File: src/rtl/weight_pkg.sv
// Shared types and default sizing for the weight memory write path.
package weight_pkg;

    typedef enum logic [1:0] {
        IDLE  = 2'd0,
        LOAD  = 2'd1,
        FLUSH = 2'd2
    } loader_state_t;

    localparam int DATA_BITS    = 16;
    localparam int NUM_WEIGHTS  = 784;
    localparam int ADDRESS_BITS = 10;

endpackage

File: src/rtl/weight_loader.sv
// Streams one neuron's weights into its weight memory with an auto-incrementing address,
// then reports done, or error on a bad neuron select or a stream of the wrong length.
module weight_loader
    import weight_pkg::*;
#(
    parameter int data_bits    = DATA_BITS,
    parameter int num_weights  = NUM_WEIGHTS,
    parameter int address_bits = ADDRESS_BITS,
    parameter int num_neurons  = 30,
    parameter int neuron_bits  = 5
) (
    input  logic                    clk,
    input  logic                    reset_n,
    input  logic                    start,
    input  logic [neuron_bits-1:0]  neuron_id,
    input  logic                    abort,
    input  logic                    s_valid,
    input  logic [data_bits-1:0]    s_data,
    input  logic                    s_last,
    output logic                    s_ready,
    output logic                    write_en,
    output logic [address_bits-1:0] write_add,
    output logic [data_bits-1:0]    weight_in,
    output logic [neuron_bits-1:0]  wr_neuron,
    output logic                    busy,
    output logic                    done,
    output logic                    error
);

    if (num_weights > 2**address_bits) begin : g_bad_address_bits
        $error("weight_loader: num_weights does not fit in address_bits");
    end
    if (num_neurons > 2**neuron_bits) begin : g_bad_neuron_bits
        $error("weight_loader: num_neurons does not fit in neuron_bits");
    end

    localparam logic [address_bits-1:0] LAST_ADDR    = address_bits'(num_weights - 1);
    localparam logic [neuron_bits:0]    NEURON_LIMIT = (neuron_bits + 1)'(num_neurons);

    loader_state_t             state;
    logic [address_bits-1:0]   beat_cnt;
    logic                      neuron_ok;

    assign neuron_ok = ({1'b0, neuron_id} < NEURON_LIMIT);

    // abort gates ready so a beat offered on the abort edge is never taken
    assign s_ready = (state == LOAD) && !abort;
    assign busy    = (state != IDLE);

    always_ff @(posedge clk or negedge reset_n) begin
        if (!reset_n) begin
            state     <= IDLE;
            beat_cnt  <= '0;
            write_en  <= 1'b0;
            write_add <= '0;
            weight_in <= '0;
            wr_neuron <= '0;
            done      <= 1'b0;
            error     <= 1'b0;
        end else begin
            write_en <= 1'b0;
            done     <= 1'b0;
            error    <= 1'b0;
            if (abort && state != IDLE) begin
                state <= IDLE;
            end else begin
                unique case (state)
                    IDLE: begin
                        if (start && !abort) begin
                            if (neuron_ok) begin
                                wr_neuron <= neuron_id;
                                beat_cnt  <= '0;
                                state     <= LOAD;
                            end else begin
                                error <= 1'b1;
                            end
                        end
                    end
                    LOAD: begin
                        if (s_valid) begin
                            write_en  <= 1'b1;
                            write_add <= beat_cnt;
                            weight_in <= s_data;
                            // A mismatched length still commits the current word before erroring out
                            if (beat_cnt == LAST_ADDR) begin
                                if (s_last) begin
                                    state <= FLUSH;
                                end else begin
                                    error <= 1'b1;
                                    state <= IDLE;
                                end
                            end else begin
                                beat_cnt <= beat_cnt + 1'b1;
                                if (s_last) begin
                                    error <= 1'b1;
                                    state <= IDLE;
                                end
                            end
                        end
                    end
                    FLUSH: begin
                        done  <= 1'b1;
                        state <= IDLE;
                    end
                    default: state <= IDLE;
                endcase
            end
        end
    end

endmodule

File: config.mk
export PLATFORM = asap7
export DESIGN_NAME = weight_loader
export DESIGN_NICKNAME = d
export VERILOG_FILES = /design/src/rtl/weight_pkg.sv /design/src/rtl/weight_loader.sv
export SDC_FILE = /design/constraint.sdc
export NUM_CORES = 1
export LEC_CHECK = 0
export ABC_AREA = 1
export BUFFER_PORTS_ARGS = -buffer_cell BUFx2_ASAP7_75t_R
export CAP_MARGIN = 20
export CORE_MARGIN = 1
export CORE_UTILIZATION = 55
export CORNER = TC
export DETAILED_ROUTE_END_ITERATION = 8
export HOLD_SLACK_MARGIN = 10.0
export PLACE_DENSITY = 0.85
export SKIP_CTS_REPAIR_TIMING = 1
export SLEW_MARGIN = 5
export SYNTH_ARGS = -nofsm -noshare
export SYNTH_HDL_FRONTEND = slang
export SYNTH_SLANG_ARGS = --single-unit
export TNS_END_PERCENT = 1
File: constraint.sdc
# times in ps, capacitances in fF
create_clock -name clk -period 500 [get_ports clk]
set_input_delay 100 -clock clk [delete_from_list [all_inputs] [get_ports clk]]
set_output_delay 100 -clock clk [all_outputs]
set_load 2 [all_outputs]
==> flow_metrics.tcl, run 1 <==
set metrics [dict create \
    finalNetCount 386 \
    drive_above_1_share_pct 28.4 \
    vias_per_cell 5.57 \
    run_status "finished clean" \
    worstSetupPathType "reg2reg" \
    placed_area_sq_um 43.2 \
    setup-tns-final_ps 0 \
    cts_buffers 5 \
    vias 2323 \
    drt_first_iter_violations 47 \
    wire_per_inst_um 1.39 \
    cts.sinks 46 \
    hold_path.class "in2reg" \
    die_w_um 10.1 \
    synth.avg_cell_area_sq_um 0.142 \
    yosysWarnings 1 \
    synth_cell_types 27 \
    power.total_w 0.000392 \
    r2r_setup_slack_ps 155 \
    drt_wl_total_um 581 \
    first_pass_iters 4 \
    crit_fanout 39 \
    syn_to_final_growth_pct 22.8 \
    maxCapViolations 0 \
    power.density_nw_per_um2 8960 \
    ys_seq_area_share_pct 48.9 \
    min_period_ps 345 \
    dieArea_sq_um 101 \
    io_buffers 62 \
    post-route-util_pct 70.0 \
    cts_root_buffer "BUFx2" \
    core-area_sq_um 62.6 \
    endpoint_kind "flip-flop" \
    timing.final.crit_share_pct 69.1 \
    clk_latency_ps 55 \
    maxSlewViolCount 0 \
    hpwlAfterDp_um 461 \
    grt_max_degree 47 \
    clock_skew_ps 5.64 \
    max-slew-margin-rel_pct 37.2 \
    die_h_um 10.1 \
    start_util_pct 57.0 \
    wl_m2_um 200 \
    critPathRequiredTime_ps 535 \
    grt_pass1_wl_um 990 \
    hold_viol_final 0 \
    cts_tree "built" \
    grt_pass1_vias 2292 \
    arrival_ps 380 \
    diodes 0 \
    synthesis.instances 252 \
    max_freq_mhz 2890 \
    cp-start-kind "flip-flop" \
    clkSlewWorstSetupHoldPaths_ps 39 \
    grt_overflow_total 0 \
    rsz0062_at_grt "no" \
    htree_levels 2 \
    synth_area_sq_um 35.7 \
    drc_errors 0 \
    max_slew.worst_pin.slew_ps 201 \
    cts.path.max_buffers 2 \
    routabilityCongestion 0.506 \
    fillers 340 \
    wl_m3_um 284 \
    track_usage_pct 7.60 \
    ant_nets 0 \
    routed-wl-m4_um 63 \
    ios 63 \
    rows 29 \
    p_leak_nw 29.1 \
    ir_drop_mv 2.18 \
    design_area_sq_um 43.8 \
    finalSetupViolations 0 \
    whs_ps 58.2 \
    ys_ff_latch 46 \
]
cells by family after synthesis:
logic type | after synthesis | share of synthesized area [%]
AND/OR/NAND/NOR | 75 | 20.9
AO/OA/AOI/OAI | 62 | 17.9
buffers and inverters | 62 | 9.40
flip-flops | 46 | 48.9
XOR/XNOR | 6 | 2.70
other | 1 | 0.123
worst paths after layout:
| check | from | to | cells after the start |
|---|---|---|---|
| hold reg to reg | wr_neuron[3]$_DFFE_PN0P_ | wr_neuron[3]$_DFFE_PN0P_ | 2 |
| min in group asynchronous | reset_n | wr_neuron[4]$_DFFE_PN0P_ | 1 |
| setup / recovery | state[1]$_DFFE_PN0P_ | beat_cnt[0]$_DFFE_PN0P_ | 6 |
| hold / removal | s_data[3] | weight_in[3]$_DFFE_PN0P_ | 2 |
| setup reg to reg | state[1]$_DFFE_PN0P_ | beat_cnt[0]$_DFFE_PN0P_ | 6 |
| max in group asynchronous | reset_n | weight_in[12]$_DFFE_PN0P_ | 1 |
through the flow:
step | setup slack, ps | instances
6_report | 155 | 417
5_1_grt | 144 | 417
4_1_cts | 157 | 417
3_5_place_dp | 162 | 410
3_3_place_gp | 170 | 410
2_1_floorplan | 215 | 297
critical path, cell delays in order (launching register included):
cell,delay [ps]
DFFASRHQNx1,83
INVx4,16
NOR2x2,38
AND3x1,89
BUFx6f,57
NAND2x1,23
OAI21x1,11
cells in the final DEF, fill, tap and decap left out, drive strengths merged, types with 7 or more instances in the layout:
cell       instances
TIEHI             46
DFFASRHQN         46
AO21              26
NOR2              35
INV               55
NAND2             17
OA21               7
AND2               7
OAI21             25
BUF               69
area by class of cell:
cell class              count  area (sq um)  area share (%)
multi-input cells         143          14.8            33.9
tie cells                  46          2.01            4.60
clock buffers               6         0.539            1.23
flip-flops and latches     46          17.4            39.8
clock inverters             1        0.0729           0.167
inverters                  54          2.54            5.79
repair buffers             63          4.67            10.7
well taps                  58          1.69            3.86
layer usage:
metal,vias to the layer above,track usage [%],part of all wire [%]
M7,-,0,0
M6,0,0,0
M5,0,3.19,5.3
M4,38,2.24,11
M3,133,15.3,49
M2,1213,16.5,34
M1,939,-,-
state kept, by name (all words and copies together), names as in the netlist:
name       flops
weight_in     16
beat_cnt      10
write_add     10
wr_neuron      5
state          2
done           1
error          1
write_en       1
power breakdown:
group | leakage [nW] | total, W | switching (W) | internal [W]
Clock | 0.657 | 0.0000505 | 0.0000327 | 0.0000178
Sequential | 7.33 | 0.000163 | 0.0000277 | 0.000136
Combinational | 21.1 | 0.000178 | 0.0000978 | 0.0000805
cells in the mapped netlist (all sizes together):
| master | number | area share [%] |
|---|---|---|
| BUF | 8 | 2.3 |
| AOI22 | 1 | 0.41 |
| OAI21 | 25 | 8.2 |
| NOR3 | 2 | 0.90 |
| AND4 | 2 | 0.61 |
| INV | 54 | 7.1 |
| DFFASRHQN | 46 | 49 |
| AND3 | 5 | 1.2 |
| NOR2 | 35 | 9.1 |
| XOR2 | 6 | 2.7 |
| AO21 | 26 | 6.4 |
| OA21 | 7 | 2.0 |
| NAND2 | 17 | 4.5 |
| NAND3 | 4 | 2.2 |
| TIEHI | 1 | 0.12 |
| AND2 | 7 | 1.7 |
| AOI21 | 3 | 0.98 |
| OR3 | 3 | 0.74 |
Note: power is estimated with default switching activity, not from simulation.
==> inputs of run 2 (changes only) <==
clock period = 340 ps   (was 500 ps; I/O delays follow)
==> flow_metrics.tcl, run 2 (synthesis results as in run 1) <==
set metrics [dict create \
    cts.sinks 46 \
    routed-wl-m4_um 55 \
    ant_nets 0 \
    die_h_um 10.1 \
    largest_reg_flops 16 \
    multi_input_area_sq_um 14.8 \
    first_pass_iters 3 \
    dieArea_sq_um 101 \
    ios 63 \
    cts_root_buffer "BUFx2" \
    ir_drop_mv 3.50 \
    die_w_um 10.1 \
    fillers 334 \
    wl_m3_um 291 \
    critPathRequiredTime_ps 272 \
    crit_fanout 5 \
    highest_layer "M5" \
    finalNetCount 386 \
    io_buffers 62 \
    slowest_delay_ps 89 \
    routabilityCongestion 0.510 \
    mostFrequentLayoutCells "BUFx2 (67), INVx1 (49), DFFASRHQNx1 (46), TIEHIx1 (46), NOR2x1 (32)" \
    hpwlAfterDp_um 466 \
    syn_to_final_growth_pct 23.3 \
    maxCapViolations 0 \
    design_area_sq_um 44.0 \
    final_common_cell "BUFx2" \
    clock_skew_ps 5.72 \
    track_usage_pct 7.60 \
    grt_pass1_wl_um 1010 \
    vias_per_cell 5.69 \
    setup-tns-final_ps 0 \
    worstSetupPathType "reg2out" \
    wl_m2_um 209 \
    whs_ps 22.4 \
    clkSlewWorstSetupHoldPaths_ps 44 \
    hold_path.class "in2reg" \
    wire_per_inst_um 1.42 \
    path_buf_inv 2 \
    max_slew.worst_pin.slew_ps 218 \
    rsz0062_at_grt "no" \
    grt_pass1_vias 2244 \
    grt_overflow_total 0 \
    drt_first_iter_violations 62 \
    max-slew-margin-rel_pct 31.7 \
    cp_top_family "flip-flops" \
    post-route-util_pct 70.3 \
    endpoint_kind "output port" \
    min_period_ps 297 \
    cts.path.max_buffers 2 \
    seq_area_sq_um 17.4 \
    cts_buffers 5 \
    diodes 0 \
    grt_max_degree 54 \
    timing.final.crit_share_pct 87.2 \
    start_util_pct 57.0 \
    run_status "finished clean" \
    power.density_nw_per_um2 13300 \
    power.total_w 0.000587 \
    crit_chain "INVx1, AND3x1, BUFx2" \
    cts_tree "built" \
    arrival_ps 229 \
    htree_levels 2 \
    rows 29 \
    finalSetupViolations 0 \
    max_freq_mhz 3370 \
    maxSlewViolCount 0 \
    drc_errors 0 \
    core-area_sq_um 62.6 \
    hold_viol_final 0 \
    top_regs "weight_in: 16 flops, beat_cnt: 10 flops, write_add: 10 flops" \
    placed_area_sq_um 43.2 \
    drive_above_1_share_pct 28.6 \
    cp_slowest_cell "DFFASRHQNx1" \
    clk_latency_ps 57 \
    cp-start-kind "flip-flop" \
    p_leak_nw 29.5 \
    drt_wl_total_um 592 \
    vias 2380 \
    regMostFlops "weight_in" \
]
run 2: changes by cell type in the layout (fill, tap and decap cells not counted):
| cell | change |
|---|---|
| BUFx8 | -1 |
| BUFx6f | -1 |
| INVx4 | +1 |
| INVx5 | +1 |
| INVx3 | -1 |
| BUFx10 | +2 |
run 2: worst reg2reg max path, stage delays in order (launching register included):
cell and delay (ps):
DFFASRHQNx1 85, INVx4 19, NOR2x2 34, AOI22x1 43, NAND2x2 37, NOR2x2 26
INVx4 17, OAI21x1 16
run 2: per-stage QoR:
step	cells	setup slack, ps
CTS	418	42.6
detailed placement	410	49.0
global placement	410	53.8
finish	418	43.4
floorplan	297	73.6
global route	418	33.9
run 2: area by class of cell:
type,instances,area share (%)
sequential,46,39.6
multi-input combinational,143,33.7
inverter,54,5.77
clock buffer,6,1.29
tap,58,3.84
clock inverter,2,0.431
timing repair buffer,63,10.7
tie,46,4.57
run 2: per-layer routing:
metal | global-route usage [%] | vias to the layer above
M4 | 2.08 | 37
M7 | 0 | -
M5 | 3.49 | 0
M1 | - | 940
M6 | 0 | 0
M3 | 14.8 | 131
M2 | 17.1 | 1272
run 2: path summary, 6_finish.rpt:
kind	depth (start not counted)	endpoint	from	slack, ps
setup reg to reg	7	beat_cnt[6]$_DFFE_PN0P_	state[1]$_DFFE_PN0P_	44
setup / recovery	3	s_ready	state[0]$_DFFE_PN0P_	43
min in group asynchronous	1	wr_neuron[4]$_DFFE_PN0P_	reset_n	32
max in group asynchronous	1	wr_neuron[0]$_DFFE_PN0P_	reset_n	249
hold / removal	2	weight_in[8]$_DFFE_PN0P_	s_data[8]	22
hold reg to reg	2	wr_neuron[3]$_DFFE_PN0P_	wr_neuron[3]$_DFFE_PN0P_	68
run 2: power breakdown:
part           switching (W)  leakage, nW  total (W)  internal, W
registers          0.0000400         7.33   0.000239     0.000199
clock network      0.0000534        0.878  0.0000842    0.0000308
logic               0.000144         21.2   0.000263     0.000119
total               0.000238         29.5   0.000587     0.000349
